This design was run with modified .lib files in place of the original ASAP7 PDK's. Gate delays, capacitances and power were changed (see the excerpt below), so these are not the results of the original ASAP7. The PDK's .lef, .gds and wire RC files are unchanged.

## src/rtl/multibit_sync_stable_n_pkg.sv

```systemverilog
// Shared types and Gray-code helpers for the multi-bit stability synchronizer.
// gray2bin/bin2gray work on a fixed maximum width; callers zero-extend and truncate.
package msync_pkg;

  localparam int MSYNC_MIN_STAGES = 2;
  localparam int MSYNC_MAX_W      = 256;

  typedef enum logic {
    MS_IDLE   = 1'b0,
    MS_SETTLE = 1'b1
  } msync_state_e;

  // Leading zeros do not disturb the prefix XOR, so narrower words convert correctly.
  function automatic logic [MSYNC_MAX_W-1:0] gray2bin(input logic [MSYNC_MAX_W-1:0] g);
    logic [MSYNC_MAX_W-1:0] b;
    b[MSYNC_MAX_W-1] = g[MSYNC_MAX_W-1];
    for (int i = MSYNC_MAX_W - 2; i >= 0; i--) begin
      b[i] = b[i+1] ^ g[i];
    end
    return b;
  endfunction

  function automatic logic [MSYNC_MAX_W-1:0] bin2gray(input logic [MSYNC_MAX_W-1:0] b);
    return b ^ (b >> 1);
  endfunction

endpackage

```

## src/rtl/multibit_sync_stable_n_if.sv

```systemverilog
// Bus bundle for the multi-bit synchronizer: async input word and published outputs.
// slave = synchronizer side, master = producer/consumer side.
interface msync_if #(
  parameter int DW = 32
);
  logic [DW-1:0] async_data_i;
  logic [DW-1:0] sync_data_o;
  logic          sync_upd_o;
  logic          busy_o;

  modport slave (
    input  async_data_i,
    output sync_data_o,
    output sync_upd_o,
    output busy_o
  );

  modport master (
    output async_data_i,
    input  sync_data_o,
    input  sync_upd_o,
    input  busy_o
  );
endinterface

```

## src/rtl/multibit_sync_stable_n_sync_chain.sv

```systemverilog
// Single-bit synchronizer: STAGES flops in series on clki, async reset to 0.
module sync_chain_n #(
  parameter int STAGES = 2
) (
  input  logic clki,
  input  logic rstn,
  input  logic d_i,
  output logic q_o
);

  logic [STAGES-1:0] s_q;

  always_ff @(posedge clki or negedge rstn) begin
    if (!rstn) begin
      s_q <= '0;
    end else begin
      s_q <= {s_q[STAGES-2:0], d_i};
    end
  end

  assign q_o = s_q[STAGES-1];

endmodule

```

## src/rtl/multibit_sync_stable_n.sv

```systemverilog
// Multi-bit synchronizer with stability qualifier and one-cycle update strobe.
// Build option MSYNC_GRAY_DECODE_EN: input is Gray-coded, published word is binary.
module multibit_sync_stable_n
  import msync_pkg::*;
#(
  parameter int DW         = 32,
  parameter int STAGES     = 2,
  parameter int STABLE_CYC = 2
) (
  input  logic   clki,
  input  logic   rstn,
  msync_if.slave bus
);

  localparam int            CW      = $clog2(STABLE_CYC + 1);
  localparam logic [CW-1:0] CNT_MAX = CW'(STABLE_CYC);

  if (STAGES < MSYNC_MIN_STAGES) begin : g_bad_stages
    $error("multibit_sync_stable_n: STAGES must be >= 2");
  end
  if (STABLE_CYC < 1) begin : g_bad_stable
    $error("multibit_sync_stable_n: STABLE_CYC must be >= 1");
  end

  logic [DW-1:0] samp;
  logic [DW-1:0] cand_q,    cand_d;
  logic [DW-1:0] data_q,    data_d;
  logic [DW-1:0] pub_raw,   pub_raw_d;
  logic [CW-1:0] cnt_q,     cnt_d;
  logic          qual_q,    qual_d;
  logic          upd_q;
  logic          publish;
  logic          busy;
  msync_state_e  state_q,   state_d;

  for (genvar gi = 0; gi < DW; gi++) begin : sync_chain
    sync_chain_n #(.STAGES(STAGES)) u_bit (
      .clki (clki),
      .rstn (rstn),
      .d_i  (bus.async_data_i[gi]),
      .q_o  (samp[gi])
    );
  end

  always_comb begin
    cand_d = cand_q;
    cnt_d  = cnt_q;
    if (samp != cand_q) begin
      cand_d = samp;
      cnt_d  = '0;
    end else if (cnt_q != CNT_MAX) begin
      cnt_d = cnt_q + 1'b1;
    end
  end

  // Qualification is registered so the publish decision never sees a half-updated candidate.
  assign qual_d    = (samp == cand_q) && (cnt_q == CNT_MAX);
  assign publish   = qual_q && (cand_q != pub_raw);
  assign pub_raw_d = publish ? cand_q : pub_raw;

`ifdef MSYNC_GRAY_DECODE_EN
  if (DW > MSYNC_MAX_W) begin : g_bad_width
    $error("multibit_sync_stable_n: DW exceeds MSYNC_MAX_W for Gray decode");
  end

  logic [DW-1:0] pub_gray_q;

  always_ff @(posedge clki or negedge rstn) begin
    if (!rstn) begin
      pub_gray_q <= '0;
    end else begin
      pub_gray_q <= pub_raw_d;
    end
  end

  assign pub_raw = pub_gray_q;
  assign data_d  = publish ? DW'(gray2bin(MSYNC_MAX_W'(cand_q))) : data_q;
`else
  assign pub_raw = data_q;
  assign data_d  = publish ? cand_q : data_q;
`endif

  always_ff @(posedge clki or negedge rstn) begin
    if (!rstn) begin
      cand_q <= '0;
      cnt_q  <= '0;
      qual_q <= 1'b0;
      data_q <= '0;
      upd_q  <= 1'b0;
    end else begin
      cand_q <= cand_d;
      cnt_q  <= cnt_d;
      qual_q <= qual_d;
      data_q <= data_d;
      upd_q  <= publish;
    end
  end

  always_ff @(posedge clki or negedge rstn) begin
    if (!rstn) begin
      state_q <= MS_IDLE;
    end else begin
      state_q <= state_d;
    end
  end

  always_comb begin
    state_d = state_q;
    case (state_q)
      MS_IDLE:   if (cand_d != pub_raw_d) state_d = MS_SETTLE;
      MS_SETTLE: if (cand_d == pub_raw_d) state_d = MS_IDLE;
      default:   state_d = MS_IDLE;
    endcase
  end

  always_comb begin
    busy = (state_q == MS_SETTLE);
  end

  assign bus.sync_data_o = data_q;
  assign bus.sync_upd_o  = upd_q;
  assign bus.busy_o      = busy;

endmodule
```

## src/flat_wrapper.sv

```systemverilog
// flat-port wrapper written by rule: the top's interface ports become plain ports
module multibit_sync_stable_n_flat import msync_pkg::*;
#(
  parameter int DW         = 32,
  parameter int STAGES     = 2,
  parameter int STABLE_CYC = 2
)
  (clki, rstn, bus_async_data_i, bus_sync_data_o, bus_sync_upd_o, bus_busy_o);
  msync_if #(.DW(DW)) bus_i ();
  input  logic clki;
  input  logic rstn;
  input wire logic [$bits(bus_i.async_data_i)-1:0] bus_async_data_i;
  output wire logic [$bits(bus_i.sync_data_o)-1:0] bus_sync_data_o;
  output wire logic [$bits(bus_i.sync_upd_o)-1:0] bus_sync_upd_o;
  output wire logic [$bits(bus_i.busy_o)-1:0] bus_busy_o;
  assign bus_i.async_data_i = bus_async_data_i;
  assign bus_sync_data_o = bus_i.sync_data_o;
  assign bus_sync_upd_o = bus_i.sync_upd_o;
  assign bus_busy_o = bus_i.busy_o;
  multibit_sync_stable_n #(.DW(DW), .STAGES(STAGES), .STABLE_CYC(STABLE_CYC)) u_core (.clki(clki), .rstn(rstn), .bus(bus_i));
endmodule
```

## config.mk

```make
export PLATFORM = asap7
export DESIGN_NAME = multibit_sync_stable_n_flat
export DESIGN_NICKNAME = d
export VERILOG_FILES = /design/src/rtl/multibit_sync_stable_n_pkg.sv /design/src/rtl/multibit_sync_stable_n_if.sv /design/src/rtl/multibit_sync_stable_n_sync_chain.sv /design/src/rtl/multibit_sync_stable_n.sv /design/src/flat_wrapper.sv
export SDC_FILE = /design/constraint.sdc
export NUM_CORES = 1
export LEC_CHECK = 0
export BUFFER_PORTS_ARGS = -buffer_cell BUFx4_ASAP7_75t_R
export CORE_ASPECT_RATIO = 1.2
export CORE_MARGIN = 1.5
export CORE_UTILIZATION = 45
export CORNER = WC
export CTS_BUF_LIST = BUFx8_ASAP7_75t_R
export CTS_CLUSTER_SIZE = 10
export DETAILED_ROUTE_END_ITERATION = 16
export PLACE_DENSITY = 0.76
export SLEW_MARGIN = 40
export SYNTH_ARGS = -nofsm -noshare
export SYNTH_HDL_FRONTEND = slang
export SYNTH_SLANG_ARGS = --single-unit
export WC_NLDM_LIB_FILES = /design/modified/asap7sc7p5t_AO_RVT_SS_nldm_211120.lib /design/modified/asap7sc7p5t_INVBUF_RVT_SS_nldm_220122.lib /design/modified/asap7sc7p5t_OA_RVT_SS_nldm_211120.lib /design/modified/asap7sc7p5t_SIMPLE_RVT_SS_nldm_211120.lib /design/modified/asap7sc7p5t_SEQ_RVT_SS_nldm_220123.lib
```

## constraint.sdc

```tcl
# times in ps, capacitances in fF
create_clock -name clki -period 1250 [get_ports clki]
set_clock_uncertainty 20 [all_clocks]
set_input_delay 187.5 -clock clki [delete_from_list [all_inputs] [get_ports clki]]
set_output_delay 187.5 -clock clki [all_outputs]
set_load 0.5 [all_outputs]
```

## asap7_excerpts/config.mk

```make
# From asap7/config.mk (excerpt)
# A value set with ?= is a default, which the design's own settings replace.
export DONT_USE_CELLS          = *x1p*_ASAP7* *xp*_ASAP7*
export DONT_USE_CELLS          += SDF* ICG*
export IO_PLACER_H             ?= M4
export IO_PLACER_V             ?= M5
export PLACE_DENSITY ?= 0.60
export MIN_ROUTING_LAYER       ?= M2
export MIN_CLK_ROUTING_LAYER   ?= M4
export MAX_ROUTING_LAYER       ?= M7
```

## asap7_excerpts/tech.lef

```lef
# From asap7/lef/asap7_tech_1x_201209.lef (excerpt)
LAYER M2
  TYPE ROUTING ;
  DIRECTION HORIZONTAL ;
  WIDTH 0.018 ;
  PITCH 0.045 0.036 ;
END M2
LAYER M3
  TYPE ROUTING ;
  DIRECTION VERTICAL ;
  PITCH 0.036 ;
  WIDTH 0.018 ;
END M3
LAYER M4
  TYPE ROUTING ;
  DIRECTION HORIZONTAL ;
  PITCH 0.048 ;
  WIDTH 0.024 ;
END M4
LAYER M5
  TYPE ROUTING ;
  DIRECTION VERTICAL ;
  PITCH 0.048 ;
  WIDTH 0.024 ;
END M5
LAYER M6
  TYPE ROUTING ;
  DIRECTION HORIZONTAL ;
  PITCH 0.064 ;
  WIDTH 0.032 ;
END M6
LAYER M7
  TYPE ROUTING ;
  DIRECTION VERTICAL ;
  PITCH 0.064 ;
  WIDTH 0.032 ;
  TYPE ROUTING ;
  DIRECTION VERTICAL ;
END M7
# From asap7/lef/asap7sc7p5t_28_R_1x_220121a.lef (excerpt)
SITE asap7sc7p5t
  CLASS CORE ;
  SIZE 0.054 BY 0.270 ;
END asap7sc7p5t
```

## asap7_excerpts/setRC.tcl

```tcl
# From asap7/setRC.tcl (excerpt)
# kohm/um and fF/um, for estimates until the routed wires are extracted.
set_layer_rc -layer M2 -resistance 4.62311E-02 -capacitance 1.84542E-01
set_layer_rc -layer M3 -resistance 3.63251E-02 -capacitance 1.53955E-01
set_layer_rc -layer M4 -resistance 2.03083E-02 -capacitance 1.89434E-01
set_layer_rc -layer M5 -resistance 1.93005E-02 -capacitance 1.71593E-01
set_layer_rc -layer M6 -resistance 1.18619E-02 -capacitance 1.76146E-01
set_layer_rc -layer M7 -resistance 1.25311E-02 -capacitance 1.47030E-01
set_wire_rc -signal -resistance 3.23151E-02 -capacitance 1.73323E-01
set_wire_rc -clock -resistance 5.13971E-02 -capacitance 1.44549E-01
```

## asap7_excerpts/modified/cells.lib

```liberty
/* Modified .lib (not the original ASAP7 values) */
/* Excerpt of the modified library that the flow read. Cells: for some kinds of gate, the type with
   the most total area after synthesis of run 1. It also covers part of the worst setup path after
   synthesis of run 1. Delay tables are given for some arcs of that path, cut to the rows and
   columns near its slews and loads. Where several tables fit an arc's edges, the slowest sets its
   delay; tables that set no delay on this path are left out. Further tables are examples, with
   their first few index points only. All files have the units and conditions of the first.
   Everything else is left out. */
/* /design/modified/asap7sc7p5t_AO_RVT_SS_nldm_211120.lib (modified) */
library (asap7sc7p5t_AO_RVT_SS_nldm_211120) {
  delay_model : table_lookup;
  capacitive_load_unit (1,ff);
  leakage_power_unit : "1pW";
  time_unit : "1ps";
  voltage_unit : "1V";
  nom_voltage : 0.63;
  lu_table_template (delay_template_7x7_x1) {
    variable_1 : input_net_transition;
    variable_2 : total_output_net_capacitance;
  }
  cell (AOI21x1_ASAP7_75t_R) {
    area : 0.11664;
    leakage_power () {
      value : 2894.03;
    }
    pin (Y) {
      direction : output;
      function : "(!A1 * !B) + (!A2 * !B)";
      max_capacitance : 23.04;
      timing () {
        related_pin : "A1";
        timing_sense : negative_unate;
        timing_type : combinational;
        cell_rise (delay_template_7x7_x1) {
          index_1 ("5, 10, 20");
          index_2 ("0.36, 0.72");
          values ( \
            "9.51516, 11.4571", \
            "10.4544, 12.4105", \
            "12.2319, 14.2835" \
          );
        }
      }
    }
    pin (A1) {
      direction : input;
      capacitance : 0.875032;
    }
    pin (A2) {
      direction : input;
      capacitance : 0.752549;
    }
    pin (B) {
      direction : input;
      capacitance : 0.906397;
    }
  }
}
/* /design/modified/asap7sc7p5t_INVBUF_RVT_SS_nldm_220122.lib (modified) */
library (asap7sc7p5t_INVBUF_RVT_SS_nldm_211120) {
  lu_table_template (delay_template_7x7_x1) {
    variable_1 : input_net_transition;
    variable_2 : total_output_net_capacitance;
  }
  power_lut_template (power_template_7x7_x1) {
    variable_1 : input_transition_time;
    variable_2 : total_output_net_capacitance;
  }
  cell (BUFx2_ASAP7_75t_R) {
    area : 0.0729;
    leakage_power () {
      value : 3470.06;
    }
    pin (Y) {
      direction : output;
      function : "A";
      max_capacitance : 92.16;
    }
    pin (A) {
      direction : input;
      capacitance : 0.379875;
    }
  }
  cell (BUFx3_ASAP7_75t_R) {
    area : 0.08748;
    pin (Y) {
      direction : output;
      function : "A";
      max_capacitance : 92.16;
      timing () {
        related_pin : "A";
        timing_sense : positive_unate;
        timing_type : combinational;
        cell_fall (delay_template_7x7_x1) {
          index_1 ("10, 20, 40");
          index_2 ("1.44, 2.88, 5.76");
          values ( \
            "22.9958, 25.9421, 30.8492", \
            "26.1752, 29.1244, 34.0434", \
            "32.2241, 35.1509, 40.0885" \
          );
        }
      }
    }
    pin (A) {
      direction : input;
      capacitance : 0.44078;
    }
  }
  cell (INVx1_ASAP7_75t_R) {
    area : 0.04374;
    leakage_power () {
      value : 1166.81;
    }
    pin (Y) {
      direction : output;
      function : "!A";
      max_capacitance : 46.08;
      timing () {
        related_pin : "A";
        timing_sense : negative_unate;
        timing_type : combinational;
        cell_rise (delay_template_7x7_x1) {
          index_1 ("5, 10");
          index_2 ("0.72, 1.44, 2.88");
          values ( \
            "9.24051, 13.5997, 22.2072", \
            "10.8861, 15.2753, 23.8927" \
          );
        }
      }
      internal_power () {
        related_pin : "A";
        rise_power (power_template_7x7_x1) {
          index_1 ("5, 10");
          index_2 ("0.72, 1.44, 2.88");
          values ( \
            "0.108343, 0.110015, 0.111204", \
            "0.105245, 0.107629, 0.109031" \
          );
        }
      }
    }
    pin (A) {
      direction : input;
      capacitance : 0.491951;
    }
  }
}
/* /design/modified/asap7sc7p5t_OA_RVT_SS_nldm_211120.lib (modified) */
library (asap7sc7p5t_OA_RVT_SS_nldm_211120) {
  lu_table_template (delay_template_7x7_x1) {
    variable_1 : input_net_transition;
    variable_2 : total_output_net_capacitance;
  }
  cell (OA211x2_ASAP7_75t_R) {
    area : 0.11664;
    pin (Y) {
      direction : output;
      function : "(A1 * B * C) + (A2 * B * C)";
      max_capacitance : 92.16;
      timing () {
        related_pin : "C";
        timing_sense : positive_unate;
        timing_type : combinational;
        when : "(A1 * A2 * B)";
        cell_fall (delay_template_7x7_x1) {
          index_1 ("5, 10, 20");
          index_2 ("1.44, 2.88");
          values ( \
            "66.3691, 73.9464", \
            "68.267, 75.8051", \
            "72.307, 79.8575" \
          );
        }
      }
    }
    pin (A1) {
      direction : input;
      capacitance : 0.493245;
    }
    pin (A2) {
      direction : input;
      capacitance : 0.524729;
    }
    pin (B) {
      direction : input;
      capacitance : 0.397787;
    }
    pin (C) {
      direction : input;
      capacitance : 0.40892;
    }
  }
  cell (OA21x2_ASAP7_75t_R) {
    area : 0.10206;
    leakage_power () {
      value : 6239.2;
    }
    pin (Y) {
      direction : output;
      function : "(A1 * B) + (A2 * B)";
      max_capacitance : 92.16;
    }
    pin (A1) {
      direction : input;
      capacitance : 0.559175;
    }
    pin (A2) {
      direction : input;
      capacitance : 0.591787;
    }
    pin (B) {
      direction : input;
      capacitance : 0.579453;
    }
  }
}
/* /design/modified/asap7sc7p5t_SIMPLE_RVT_SS_nldm_211120.lib (modified) */
library (asap7sc7p5t_SIMPLE_RVT_SS_nldm_211120) {
  lu_table_template (delay_template_7x7_x1) {
    variable_1 : input_net_transition;
    variable_2 : total_output_net_capacitance;
  }
  power_lut_template (power_template_7x7_x1) {
    variable_1 : input_transition_time;
    variable_2 : total_output_net_capacitance;
  }
  cell (AND3x1_ASAP7_75t_R) {
    area : 0.08748;
    leakage_power () {
      value : 3875.05;
    }
    pin (Y) {
      direction : output;
      function : "(A * B * C)";
      max_capacitance : 46.08;
      timing () {
        related_pin : "A";
        timing_sense : positive_unate;
        timing_type : combinational;
        cell_rise (delay_template_7x7_x1) {
          index_1 ("5, 10");
          index_2 ("0.72, 1.44");
          values ( \
            "31.0685, 36.7203", \
            "32.2412, 37.8597" \
          );
        }
      }
    }
    pin (A) {
      direction : input;
      capacitance : 0.521235;
    }
    pin (B) {
      direction : input;
      capacitance : 0.485576;
    }
    pin (C) {
      direction : input;
      capacitance : 0.484826;
    }
  }
  cell (NAND2x1_ASAP7_75t_R) {
    area : 0.08748;
    leakage_power () {
      value : 1723.63;
    }
    pin (Y) {
      direction : output;
      function : "(!A) + (!B)";
      max_capacitance : 46.08;
      timing () {
        related_pin : "A";
        timing_sense : negative_unate;
        timing_type : combinational;
        cell_rise (delay_template_7x7_x1) {
          index_1 ("5, 10, 20");
          index_2 ("0.72, 1.44");
          values ( \
            "15.0962, 19.883", \
            "16.7544, 21.5823", \
            "20.3222, 25.1208" \
          );
        }
      }
    }
    pin (A) {
      direction : input;
      capacitance : 0.776915;
    }
    pin (B) {
      direction : input;
      capacitance : 0.776533;
    }
  }
  cell (NOR2x1_ASAP7_75t_R) {
    area : 0.08748;
    leakage_power () {
      value : 3124.34;
    }
    pin (Y) {
      direction : output;
      function : "(!A * !B)";
      max_capacitance : 46.08;
      timing () {
        related_pin : "A";
        timing_sense : negative_unate;
        timing_type : combinational;
        cell_rise (delay_template_7x7_x1) {
          index_1 ("5, 10, 20");
          index_2 ("0.72, 1.44");
          values ( \
            "18.407, 24.5451", \
            "20.5614, 26.745", \
            "24.2909, 30.5208" \
          );
        }
      }
    }
    pin (A) {
      direction : input;
      capacitance : 0.959009;
    }
    pin (B) {
      direction : input;
      capacitance : 0.974767;
    }
  }
  cell (OR2x2_ASAP7_75t_R) {
    area : 0.08748;
    pin (Y) {
      direction : output;
      function : "(A) + (B)";
      max_capacitance : 92.16;
      timing () {
        related_pin : "B";
        timing_sense : positive_unate;
        timing_type : combinational;
        cell_fall (delay_template_7x7_x1) {
          index_1 ("20, 40, 80");
          index_2 ("1.44, 2.88, 5.76");
          values ( \
            "56.2526, 63.8423, 76.3289", \
            "65.3025, 72.8322, 85.2526", \
            "79.6505, 87.5172, 100.345" \
          );
        }
      }
    }
    pin (A) {
      direction : input;
      capacitance : 0.364236;
    }
    pin (B) {
      direction : input;
      capacitance : 0.374852;
    }
  }
  cell (OR4x1_ASAP7_75t_R) {
    area : 0.10206;
    leakage_power () {
      value : 1508.11;
    }
    pin (Y) {
      direction : output;
      function : "(A) + (B) + (C) + (D)";
      max_capacitance : 46.08;
      timing () {
        related_pin : "C";
        timing_sense : positive_unate;
        timing_type : combinational;
        cell_fall (delay_template_7x7_x1) {
          index_1 ("10, 20, 40");
          index_2 ("0.72, 1.44");
          values ( \
            "82.406, 91.5616", \
            "85.1159, 94.261", \
            "90.1288, 99.2667" \
          );
        }
      }
      timing () {
        related_pin : "D";
        timing_sense : positive_unate;
        timing_type : combinational;
        cell_fall (delay_template_7x7_x1) {
          index_1 ("10, 20");
          index_2 ("0.72, 1.44, 2.88");
          values ( \
            "83.9696, 93.1187, 107.761", \
            "86.5722, 95.7332, 110.371" \
          );
        }
      }
    }
    pin (A) {
      direction : input;
      capacitance : 0.426571;
    }
    pin (B) {
      direction : input;
      capacitance : 0.392608;
    }
    pin (C) {
      direction : input;
      capacitance : 0.389507;
    }
    pin (D) {
      direction : input;
      capacitance : 0.404208;
    }
  }
  cell (TIEHIx1_ASAP7_75t_R) {
    area : 0.04374;
    leakage_power () {
      value : 1.61378;
    }
    pin (H) {
      direction : output;
      function : "1";
    }
  }
  cell (XOR2x2_ASAP7_75t_R) {
    area : 0.16038;
    leakage_power () {
      value : 7702.18;
    }
    pin (Y) {
      direction : output;
      function : "(A * !B) + (!A * B)";
      max_capacitance : 92.16;
      timing () {
        related_pin : "A";
        timing_sense : positive_unate;
        timing_type : combinational;
        when : "!B";
        cell_fall (delay_template_7x7_x1) {
          index_1 ("80, 160");
          index_2 ("1.44, 2.88");
          values ( \
            "61.2267, 66.8614", \
            "76.7818, 82.7407" \
          );
        }
      }
      internal_power () {
        related_pin : "B";
        when : "!A";
        rise_power (power_template_7x7_x1) {
          index_1 ("5, 10");
          index_2 ("1.44, 2.88, 5.76");
          values ( \
            "0.192541, 0.19843, 0.205048", \
            "0.191358, 0.19701, 0.203683" \
          );
        }
      }
    }
    pin (A) {
      direction : input;
      capacitance : 0.711694;
    }
    pin (B) {
      direction : input;
      capacitance : 0.756971;
    }
  }
}
/* /design/modified/asap7sc7p5t_SEQ_RVT_SS_nldm_220123.lib (modified) */
library (asap7sc7p5t_SEQ_RVT_SS_nldm_220123) {
  lu_table_template (delay_template_7x7) {
    variable_1 : input_net_transition;
    variable_2 : total_output_net_capacitance;
  }
  power_lut_template (passive_power_template_7x1) {
    variable_1 : input_transition_time;
  }
  cell (DFFASRHQNx1_ASAP7_75t_R) {
    area : 0.37908;
    leakage_power () {
      value : 8369.18;
    }
    pin (QN) {
      direction : output;
      function : "IQN";
      max_capacitance : 46.08;
      timing () {
        related_pin : "CLK";
        timing_sense : non_unate;
        timing_type : rising_edge;
        cell_fall (delay_template_7x7) {
          index_1 ("5, 10");
          index_2 ("2.88, 5.76");
          values ( \
            "140.257, 167.999", \
            "142.763, 170.486" \
          );
        }
      }
    }
    pin (CLK) {
      direction : input;
      capacitance : 0.394924;
      internal_power () {
        when : "(!D * !RESETN * !SETN * !QN)";
        rise_power (passive_power_template_7x1) {
          index_1 ("5, 10, 20");
          values ( \
            "0.216513, 0.21491, 0.21237" \
          );
        }
      }
    }
    pin (D) {
      direction : input;
      capacitance : 0.480308;
    }
    pin (RESETN) {
      direction : input;
      capacitance : 0.640663;
    }
    pin (SETN) {
      direction : input;
      capacitance : 0.934033;
    }
    ff (IQN,IQNN) {
      clear : "!SETN";
      clocked_on : "CLK";
      next_state : "!D";
      preset : "!RESETN";
    }
  }
}
```

Results with the modified .lib:
The excerpt's cells in the synthesized netlist of run 1 --
Instances and area:
- DFFASRHQNx1 | count 133, area of all instances 50.418 sq um
- XOR2x2 | count 39, area of all instances 6.255 sq um
- INVx1 | count 107, area of all instances 4.680 sq um
- OA21x2 | count 30, area of all instances 3.062 sq um
- NAND2x1 | count 27, area of all instances 2.362 sq um
- AOI21x1 | count 13, area of all instances 1.516 sq um
- AND3x1 | count 16, area of all instances 1.400 sq um
- OR4x1 | count 12, area of all instances 1.225 sq um
- BUFx2 | count 12, area of all instances 0.875 sq um
- NOR2x1 | count 9, area of all instances 0.787 sq um
- OR2x2 | count 8, area of all instances 0.700 sq um
- OA211x2 | count 5, area of all instances 0.583 sq um
- BUFx3 | count 4, area of all instances 0.350 sq um
- TIEHIx1 | count 1, area of all instances 0.044 sq um
- other types (19) | count 108, area of all instances 14.157 sq um
- total | count 524, area of all instances 88.413 sq um

Worst setup path after synthesis of run 1, arc by arc --
OpenSTA, ideal clock, no wires.
Start of the path: path kind reg2reg, clock arrival at the launching flip-flop 0.0 ps
Arcs:
- DFFASRHQNx1 | arc CLK to QN, transitions rise to fall, input transition 0.0 ps, fanout 5, load 3.00 fF, arc delay 138.9 ps, arrival at the output 138.9 ps
- XOR2x2 | arc A to Y, transitions fall to fall, input transition 82.7 ps, fanout 1, load 0.40 fF, arc delay 57.7 ps, arrival at the output 196.6 ps
- OR4x1 | arc D to Y, transitions fall to fall, input transition 15.4 ps, fanout 2, load 1.35 fF, arc delay 93.4 ps, arrival at the output 290.0 ps
- OR2x2 | arc B to Y, transitions fall to fall, input transition 42.2 ps, fanout 1, load 0.40 fF, arc delay 60.6 ps, arrival at the output 350.6 ps
- OR4x1 | arc D to Y, transitions fall to fall, input transition 18.7 ps, fanout 1, load 0.44 fF, arc delay 82.7 ps, arrival at the output 433.3 ps
- BUFx3 | arc A to Y, transitions fall to fall, input transition 28.2 ps, fanout 6, load 3.30 fF, arc delay 32.3 ps, arrival at the output 465.6 ps
- OA211x2 | arc C to Y, transitions fall to fall, input transition 16.4 ps, fanout 1, load 0.37 fF, arc delay 65.3 ps, arrival at the output 530.9 ps
- OR2x2 | arc B to Y, transitions fall to fall, input transition 22.8 ps, fanout 1, load 0.39 fF, arc delay 52.0 ps, arrival at the output 582.9 ps
- OR4x1 | arc C to Y, transitions fall to fall, input transition 18.0 ps, fanout 1, load 0.37 fF, arc delay 80.1 ps, arrival at the output 663.1 ps
- OR5x1 | arc A to Y, transitions fall to fall, input transition 27.1 ps, fanout 1, load 0.36 fF, arc delay 85.3 ps, arrival at the output 748.3 ps
- OR5x1 | arc E to Y, transitions fall to fall, input transition 32.1 ps, fanout 1, load 0.44 fF, arc delay 105.6 ps, arrival at the output 853.9 ps
- BUFx3 | arc A to Y, transitions fall to fall, input transition 33.3 ps, fanout 1, load 0.47 fF, arc delay 28.2 ps, arrival at the output 882.1 ps
At the end point: arrival 882.1 ps, data required time 1215.6 ps, slack 333.5 ps

Results with the modified .lib:
==> flow_summary.ini, run 1 <==
[setup_path]
path_max_fanout = 13
crit_path_cell_trace = XOR2x1 > OR4x1 > OR2x2 > OR4x1 > BUFx3 > BUFx3 > BUFx6f > AO222x2 > AO22x1 > OR4x1 > OR5x1 > OR5x1
critical_path.max_stage_delay_ps = 166
critPathCaptureType = register
critPathKind = reg -> reg
cp_data_required_time_ps = 1287
startpoint_type = register
critical_path_s_most_frequent_cell = OR4x1_ASAP7_75t_R
worstPathArrival_ps = 1034
crit_slowest_cell = DFFASRHQNx1_ASAP7_75t_R

[cells_and_area]
antennaDiodeCount = 0
instances_no_fill = 858
final_stage_net_count = 768
final_util_pct = 56.4
layout-drive-gt1-share_pct = 31.9
syn2layout_area_growth_pct = 22.8

[timing]
worstMarginPinSlew_ps = 170
maxSlewHeadroom_pct = 46.9
fin_crit_ps = 997
timing.fmax_ghz = 1.00
grt_setup_unrepaired = no
min_setup_slack_post_route_ps = 253
fin_tns_setup_ps = 0
setup_viol = 0
final.period_utilization_pct = 79.8
report.final.hold_viol_count = 0
count_of_pins_over_their_slew_limit = 0

[synthesis]
netlist_area_sq_um = 88.4
synth_largest_area_cell = DFFASRHQNx1_ASAP7_75t_R
synth_seq_cells = 133
syn-mean-instance-area_sq_um = 0.169
synth_cells = 524
yosys_most_used_dff = DFFASRHQNx1_ASAP7_75t_R
most_frequent_cells_after_synthesis = DFFASRHQNx1_ASAP7_75t_R, INVx1_ASAP7_75t_R, XOR2x2_ASAP7_75t_R, XNOR2x2_ASAP7_75t_R, OA21x2_ASAP7_75t_R
synth_area_leaders = DFFASRHQNx1_ASAP7_75t_R, XOR2x2_ASAP7_75t_R, XNOR2x2_ASAP7_75t_R, INVx1_ASAP7_75t_R, OA21x2_ASAP7_75t_R
ffs_w_async_s_r_synth_pct = 100
yosys.cell_count.top_type = DFFASRHQNx1_ASAP7_75t_R
synth_seq_area_share_pct = 57.0
ys_types = 33
post-synth-top-area-fraction_pct = 57.0
yosys_warnings = 1

[cts]
cts_max_level = 4
clk_path_buf_depth = 2
clock_network_latency_to_the_later_pin_of_the_worst_skew_pair_ps = 72
cts_root_buffer = BUFx8_ASAP7_75t_R
postCtsSetupBuffers = 0
tritoncts.num_buffers = 17
path_clk_slew_ps = 20
cts-hold-fix-buffers = 0
post_cts.resized_instances = 0
cts_tree = built
cts.sinks = 133

[place]
post-place-ws_ps = 214
dp_hpwl_mm = 1.31
buffer_ports.inserted = 67
globalplace.congestion = 0.576
dp.cells = 823

[floorplan]
dieHeight_microns = 18.4
core_sq_um = 193
starting_density_pct = 45.9
io_pins = 68
std_cell_rows = 56
floorplan_die_area_sq_um = 290
die_width_microns = 15.8

[pwr]
cellPowerDensity_mw_per_mm2 = 1770
p_leak_uw = 2.17
ir_drop_uv = 783
total_power_uw = 192

[global_route]
grt_start_max_net_pins = 91
grt-ovfl-total = 0
vias_in_the_first_global_route = 4971
grt_first_pass_wirelength_mm = 2.65
grt_use_total_pct = 7.30

[run_status]
status = complete, no violations

[routing]
route.vias.total = 5406
detail_route.wirelength_mm = 1.71
drt-pass1-iter-count = 3
drt-vias-per-instance = 6.30
final_antenna_net_count = 0
average_wire_per_cell_in_the_routed_design_microns = 2.00
initialDrtViolationCount = 153
drcViolationCount = 0

[job]
max-cap-violations = 0

[hold_path]
worst_hold_path_type = reg -> reg
==> worst max-delay path: cells and delay by family (launching register included) <==
kind                      cells  cell delay (ps)
DFF                           1              166
and+or+nand+nor               6              542
AOI/OAI and AO/OA             2               87
xor gates and xnor gates      1               59
buffers and inverters         3              100
==> cells in the final DEF, fill, tap and decap left out, drive strengths merged <==
master and count:
AND5 2, AO21 10, NAND2 27, OR4 12
OAI21 4, AND4 5, AO222 2, AO211 1
BUF 93, NOR2 9, OR3 12, XNOR2 35
AND3 16, OR5 4, AO22 6, AND2 9
OA211 5, OAI22 3, OA21 30, NAND3 1
TIEHI 133, AO221 6, OR2 8, AOI22 3
INV 121, DFFASRHQN 133, AOI221 1, AOI21 13
XOR2 41, OA222 1
==> path summary, 6_finish.rpt <==
check                                                       start                                 end  slack (ps)  depth (start not counted)
worst max-delay path                            u_core.cand_q[12]                   u_core.bus.busy_o         253                         12
worst min-delay path            u_core.sync_chain[8].u_bit.s_q[0]   u_core.sync_chain[8].u_bit.s_q[1]          63                          1
worst max register to register                  u_core.cand_q[12]                   u_core.bus.busy_o         253                         12
worst min register to register  u_core.sync_chain[8].u_bit.s_q[0]   u_core.sync_chain[8].u_bit.s_q[1]          63                          1
max in group asynchronous                                    rstn          u_core.bus.sync_data_o[30]         940                          4
min in group asynchronous                                    rstn  u_core.sync_chain[26].u_bit.s_q[0]         100                          1
==> cell families (layout without fill, tap and decap cells) <==
family / Yosys count / in the layout / share of synthesized area (%)
flip-flops: 133 / 133 / 57.0
other: 1 / 133 / 0.0495
AO/OA/AOI/OAI: 85 / 85 / 11.3
XOR/XNOR: 76 / 76 / 13.8
buffers and inverters: 124 / 214 / 6.84
AND/OR/NAND/NOR: 105 / 105 / 10.9
==> through the flow <==
step                      cell area, sq um  hold slack [ps]
after floorplan                       94.2             65.8
after global routing                   109             65.0
after CTS                              108             64.6
after global placement                 104             65.9
after detailed placement               104             66.5
final                                  109             63.1
==> state kept, by name, summed over array words and instances, names as in the netlist <==
signal,count
u_core.bus.busy_o,1
u_core.bus.sync_data_o,32
u_core.bus.sync_upd_o,1
u_core.cand_q,32
u_core.cnt_q,2
u_core.qual_q,1
u_core.sync_chain.u_bit.s_q,64
==> power breakdown <==
group	total [uW]	internal (uW)	leakage [uW]	switching (uW)
Combinational	22.7	12.9	1.39	8.41
Sequential	80.4	76.6	0.643	3.16
Clock	89.2	54.8	0.132	34.3
==> routing by layer <==
metal	routed length, microns	up-vias	GRT usage, %
M1	-	1947	-
M2	560	3053	14.9
M3	931	350	15.5
M4	163	56	2.74
M5	59	0	2.54
M6	0	0	0
M7	0	-	0
==> final cells by class <==
type / instances / area, sq um
fill: 918 / 84.1
sequential: 133 / 50.4
multi-input combinational: 266 / 31.9
timing repair buffer: 76 / 8.38
tie: 133 / 5.82
inverter: 107 / 4.71
tap: 112 / 3.27
clock buffer: 17 / 2.97
clock inverter: 14 / 1.12
Power figures use the tool's default switching activity.
==> run 2: changes to the inputs <==
--- a/config.mk
+++ b/config.mk
@@ -13,7 +13,7 @@
 export CTS_BUF_LIST = BUFx8_ASAP7_75t_R
 export CTS_CLUSTER_SIZE = 10
 export DETAILED_ROUTE_END_ITERATION = 16
-export PLACE_DENSITY = 0.76
+export PLACE_DENSITY = 0.79
 export SLEW_MARGIN = 40
 export SYNTH_ARGS = -nofsm -noshare
 export SYNTH_HDL_FRONTEND = slang
==> constraint.sdc (replaced) <==
# times in ps, capacitances in fF
create_clock -name clki -period 830 [get_ports clki]
set_clock_uncertainty 20 [all_clocks]
set_input_delay 124.5 -clock clki [delete_from_list [all_inputs] [get_ports clki]]
set_output_delay 124.5 -clock clki [all_outputs]
set_load 0.5 [all_outputs]
Results with the modified .lib:
==> run 2 against run 1 <==
Compared with the run above:
- the flow now finishes with violations (negative setup slack)
- via count up 4.2%
- cell count up 6.9%
- non-clock buffer count up 58
- sequential share of layout area down 3.5 points
- sequential power up 49%
- register-to-register slack worse by 300 ps
- worst hold slack worse by 50 ps
- critical endpoint unchanged
- highest routed layer unchanged
==> flow_summary.ini, run 2 (same netlist as run 1, synthesis figures left out) <==
[run_status]
status = finished with violations
failing_checks = negative setup slack

[cells_and_area]
top_register = u_core.sync_chain.u_bit.s_q
syn2layout_area_growth_pct = 32.9
seqCellArea_sq_um = 50.4
antennaDiodeCount = 0
final_stage_net_count = 826
largest_register_ffs = 64
final_util_pct = 61.0
layout_common_cells = DFFASRHQNx1_ASAP7_75t_R, TIEHIx1_ASAP7_75t_R, INVx1_ASAP7_75t_R
multi_input_comb_area_sq_um = 31.9
post-route-cell-area_sq_um = 118
fillerInstances = 886
layout-drive-gt1-share_pct = 36.9

[setup_path]
number_of_cells_on_the_worst_reg_to_reg_path = 9
critPathKind = reg -> reg
startpoint_type = register
path_max_fanout = 3
r2r_setup_slack_ps = -46
critPathCaptureType = register
origin_of_the_critical_flop_to_flop_path = u_core.bus.sync_data_o[19]
worstPathArrival_ps = 915
cp_data_required_time_ps = 869
r2r-end = u_core.bus.busy_o

[place]
post-place-ws_ps = -53.6
post_dp_cell_area_sq_um = 111
dp_hpwl_mm = 1.31
globalplace.congestion = 0.603
buffer_ports.inserted = 67

[timing]
min_setup_slack_post_route_ps = -45.9
grt_setup_unrepaired = yes
fin_crit_ps = 876
timing.fmax_ghz = 1.14
final.period_utilization_pct = 106
maxSlewHeadroom_pct = 52.6
setup_viol = 1
report.final.hold_viol_count = 0
count_of_pins_over_their_slew_limit = 0
worstMarginPinSlew_ps = 152

[global_route]
grt_first_pass_wirelength_mm = 2.70
grt_start_max_net_pins = 80
grt_use_total_pct = 7.49
grt-ovfl-total = 0
vias_in_the_first_global_route = 5377

[routing]
drt-pass1-iter-count = 4
detail_route.wirelength_mm = 1.73
drcViolationCount = 0
drt-vias-per-instance = 6.14
route.vias.total = 5634
average_wire_per_cell_in_the_routed_design_microns = 1.89
final_antenna_net_count = 0
initialDrtViolationCount = 132

[cts]
path_clk_slew_ps = 20
cts.sinks = 133
cts_max_level = 4
clock_network_latency_to_the_later_pin_of_the_worst_skew_pair_ps = 73
cts_root_buffer = BUFx8_ASAP7_75t_R
tritoncts.num_buffers = 17
cts_tree = built
clk_path_buf_depth = 2
post_cts.resized_instances = 0

[pwr]
power.share.clock_pct = 46.4
p_leak_uw = 2.59
ir_drop_uv = 1390
flop_pwr_share_pct = 40.0
cellPowerDensity_mw_per_mm2 = 2550
p_switching_uw = 72.7
cell_internal_pwr_uw = 224
comb_power_share_pct = 13.5
power.share.switching_pct = 24.3

[floorplan]
std_cell_rows = 56
io_pins = 68
starting_density_pct = 45.9
floorplan_die_area_sq_um = 290
core_sq_um = 193
dieHeight_microns = 18.4
die_width_microns = 15.8

[hold_path]
worst_hold_path_type = in -> async

[job]
max-cap-violations = 0
## run 2: cell types whose count changed in the layout (fill, tap and decap cells not counted), moves of 2 or more
cell | before | now
BUFx3_ASAP7_75t_R | 2 | 0
BUFx6f_ASAP7_75t_R | 5 | 64
INVx4_ASAP7_75t_R | 5 | 3
INVx6_ASAP7_75t_R | 0 | 2
## run 2: power groups by stage
stage,Combinational (uW),Clock [uW],Sequential [uW]
detailed placement,38.3,0,122
global route,42.1,145,120
finish,40.5,139,120
floorplan,23.1,0,122
global placement,38.0,0,122
CTS,39.2,141,120
## run 2: worst max-delay path by stage
stage                                     startpoint                end  slack [ps]  depth (start not counted)
after floorplan                     u_core.cand_q[4]  u_core.bus.busy_o         -55                         12
after global placement             u_core.cand_q[19]  u_core.bus.busy_o         -44                         10
after detailed placement           u_core.cand_q[19]  u_core.bus.busy_o         -54                         10
after CTS                 u_core.bus.sync_data_o[12]  u_core.bus.busy_o         -44                          9
after global routing               u_core.cand_q[18]  u_core.bus.busy_o         -59                          9
final                     u_core.bus.sync_data_o[19]  u_core.bus.busy_o         -46                          9
## run 2: what timing repair did
| action | 4_1_cts | 5_1_grt |
|---|---|---|
| endpoints found under the setup margin | 1 | 1 |
| setup buffers | 6 | 1 |
| pin swaps | 7 | 5 |
| cloned | 1 | 0 |
| hold buffers | 0 | 0 |
## run 2: worst max-delay path, cell delays in order, from the launching register on
cell,delay [ps]
DFFASRHQNx1_ASAP7_75t_R,135
XOR2x2_ASAP7_75t_R,54
OR4x1_ASAP7_75t_R,100
OR2x2_ASAP7_75t_R,64
OR4x1_ASAP7_75t_R,101
OA211x2_ASAP7_75t_R,78
OR2x2_ASAP7_75t_R,54
OR4x1_ASAP7_75t_R,74
OR5x1_ASAP7_75t_R,91
OR5x1_ASAP7_75t_R,91
## run 2: routing by layer
layer | wire, microns | vias to the layer above | global-route usage [%]
M2 | 559 | 3140 | 15.2
M3 | 927 | 365 | 16.2
M1 | - | 2066 | -
M6 | 0 | 0 | 0
M7 | 0 | - | 0
M4 | 180 | 63 | 2.48
M5 | 63 | 0 | 2.54
## run 2: cell type report
cell class | instances | area share, %
tie | 133 | 4.95
multi-input combinational | 266 | 27.1
sequential | 133 | 42.9
clock buffer | 17 | 2.53
timing repair buffer | 134 | 14.4
tap | 112 | 2.78
clock inverter | 15 | 1.32
inverter | 107 | 4.00
## run 2: stage by stage
step / hold slack [ps] / instances / TNS [ps] / power [uW]
floorplan: 65.8 / 656 / -55.0 / 145
global placement: 65.8 / 875 / -44.4 / 160
detailed placement: 66.2 / 875 / -53.6 / 160
CTS: 28.9 / 914 / -43.9 / 300
global route: 7.51 / 917 / -59.1 / 308
finish: 12.7 / 917 / -45.9 / 299
==> run 3: changes to the inputs <==
--- a/config.mk
+++ b/config.mk
@@ -7,7 +7,7 @@
 export LEC_CHECK = 0
 export BUFFER_PORTS_ARGS = -buffer_cell BUFx4_ASAP7_75t_R
 export CORE_ASPECT_RATIO = 1.2
-export CORE_MARGIN = 1.5
+export CORE_MARGIN = 1.2
 export CORE_UTILIZATION = 45
 export CORNER = WC
 export CTS_BUF_LIST = BUFx8_ASAP7_75t_R
Results with the modified .lib:
==> run 3 against run 2 <==
Compared with the run above:
- the flow still finishes with violations (negative setup slack)
- final area fell by 0.74%
- worst setup slack got worse by 7.8 ps
- combinational power fell by 1%
- sequential power barely moved
- cell count fell by 0.44%
- worst hold slack improved by 8.9 ps
- utilization fell by 0.45 points
- non-clock buffer count fell by 1
- critical endpoint unchanged
==> flow_summary.ini, run 3 (same netlist as run 1, synthesis figures left out) <==
[floorplan]
die_width_microns = 15.2
starting_density_pct = 45.9
floorplan_die_area_sq_um = 270
io_pins = 68
core_sq_um = 193
std_cell_rows = 56
dieHeight_microns = 17.8

[cts]
cts_root_buffer = BUFx8_ASAP7_75t_R
clock_network_latency_to_the_later_pin_of_the_worst_skew_pair_ps = 74
cts_tree = built
cts-hold-fix-buffers = 0
clk_path_buf_depth = 2
path_clk_slew_ps = 19
post_cts.resized_instances = 0
tritoncts.num_buffers = 17
cts_max_level = 4
cts.sinks = 133

[run_status]
failing_checks = negative setup slack
status = finished with violations

[global_route]
grt_first_pass_wirelength_mm = 2.67
vias_in_the_first_global_route = 5332
grt-ovfl-total = 0
grt_use_total_pct = 7.89
grt_start_max_net_pins = 72

[cells_and_area]
final_util_pct = 60.5
largest_register_ffs = 64
layout_common_cells = DFFASRHQNx1_ASAP7_75t_R, TIEHIx1_ASAP7_75t_R, INVx1_ASAP7_75t_R
top_register = u_core.sync_chain.u_bit.s_q
final_stage_net_count = 825
antennaDiodeCount = 0
syn2layout_area_growth_pct = 31.9
layout-drive-gt1-share_pct = 36.5

[place]
globalplace.congestion = 0.635
buffer_ports.inserted = 67
dp_hpwl_mm = 1.30

[routing]
initialDrtViolationCount = 161
drt-vias-per-instance = 6.15
detail_route.wirelength_mm = 1.69
drcViolationCount = 0
wl_m2_microns = 575
wl_m3_microns = 907
drt-pass1-iter-count = 4
route.m4.wl_microns = 146
routed.top_layer = M5
average_wire_per_cell_in_the_routed_design_microns = 1.85
route.vias.total = 5619
final_antenna_net_count = 0

[setup_path]
cp_data_required_time_ps = 866
number_of_cells_on_the_worst_reg_to_reg_path = 9
worstPathArrival_ps = 920
startpoint_type = register
r2r_setup_slack_ps = -54
path_max_fanout = 3
critPathKind = reg -> reg
critPathCaptureType = register

[timing]
maxSlewHeadroom_pct = 51.5
grt_setup_unrepaired = yes
min_setup_slack_post_route_ps = -53.8
worstMarginPinSlew_ps = 155
count_of_pins_over_their_slew_limit = 0
final.period_utilization_pct = 106
timing.fmax_ghz = 1.13
fin_tns_setup_ps = -53.8
fin_crit_ps = 884
setup_viol = 1
report.final.hold_viol_count = 0

[pwr]
p_leak_uw = 2.58
cellPowerDensity_mw_per_mm2 = 2480
ir_drop_uv = 980

[job]
max-cap-violations = 0

[hold_path]
worst_hold_path_type = in -> async
==> run 3: changes by cell type in the layout (fill, tap and decap cells not counted) <==
cell / delta
BUFx16f_ASAP7_75t_R: -1
BUFx6f_ASAP7_75t_R: -1
BUFx12f_ASAP7_75t_R: +1
INVx3_ASAP7_75t_R: +4
INVx5_ASAP7_75t_R: -3
INVx4_ASAP7_75t_R: -1
INVx1_ASAP7_75t_R: +1
CKINVDCx5p33_ASAP7_75t_R: -1
INVx2_ASAP7_75t_R: -1
INVx6_ASAP7_75t_R: -2
==> run 3: final timing paths <==
| path | to | from |
|---|---|---|
| max | u_core.bus.busy_o | u_core.bus.sync_data_o[20] |
| min | u_core.sync_chain[6].u_bit.s_q[0] | rstn |
| max reg2reg | u_core.bus.busy_o | u_core.bus.sync_data_o[20] |
| min reg2reg | u_core.sync_chain[11].u_bit.s_q[1] | u_core.sync_chain[11].u_bit.s_q[0] |
| max in group asynchronous | u_core.sync_chain[11].u_bit.s_q[0] | rstn |
| min in group clki | u_core.sync_chain[19].u_bit.s_q[0] | bus_async_data_i[19] |
==> run 3: stage by stage <==
step	setup slack [ps]	cell area [sq um]	instances	power [uW]	hold slack [ps]
CTS	-52.3	115	907	290	29.5
global placement	-43.5	111	874	160	65.7
floorplan	-55.0	94.2	656	145	65.8
global route	-63.0	117	913	298	15.7
detailed placement	-52.0	111	874	160	66.2
finish	-53.8	117	913	290	21.6
==> run 3: routing by layer <==
layer,up-vias,GRT usage [%]
M1,2060,-
M2,3185,16.6
M3,316,16.9
M4,58,2.46
M5,0,2.60
M6,0,0
M7,-,0
==> run 3: worst max-delay path: stages, from the launching register on <==
cell	delay [ps]
DFFASRHQNx1_ASAP7_75t_R	132
XOR2x2_ASAP7_75t_R	55
OR4x1_ASAP7_75t_R	102
OR2x2_ASAP7_75t_R	64
OR4x1_ASAP7_75t_R	99
OA211x2_ASAP7_75t_R	77
OR2x2_ASAP7_75t_R	54
OR4x1_ASAP7_75t_R	77
OR5x1_ASAP7_75t_R	94
OR5x1_ASAP7_75t_R	91
==> run 3: report_power, final <==
| group | switching (uW) | total [uW] | internal, uW |
|---|---|---|---|
| combinational | 14.0 | 40.0 | 24.1 |
| sequential | 3.99 | 120 | 115 |
| clock | 48.8 | 130 | 80.8 |
| total | 66.9 | 290 | 220 |
==> run 3: timing repair <==
action / in CTS / in global routing
endpoints found under the setup margin: 1 / 1
cloned: 1 / 0
pin swaps: 8 / 7
setup buffers: 3 / 4
==> run 3: final cells by class <==
type,instances,area (sq um)
clock buffer,17,2.97
clock inverter,12,0.875
fill,899,76.1
inverter,107,4.69
multi-input combinational,266,31.9
sequential,133,50.4
tap,112,3.27
tie,133,5.82
timing repair buffer,133,16.7
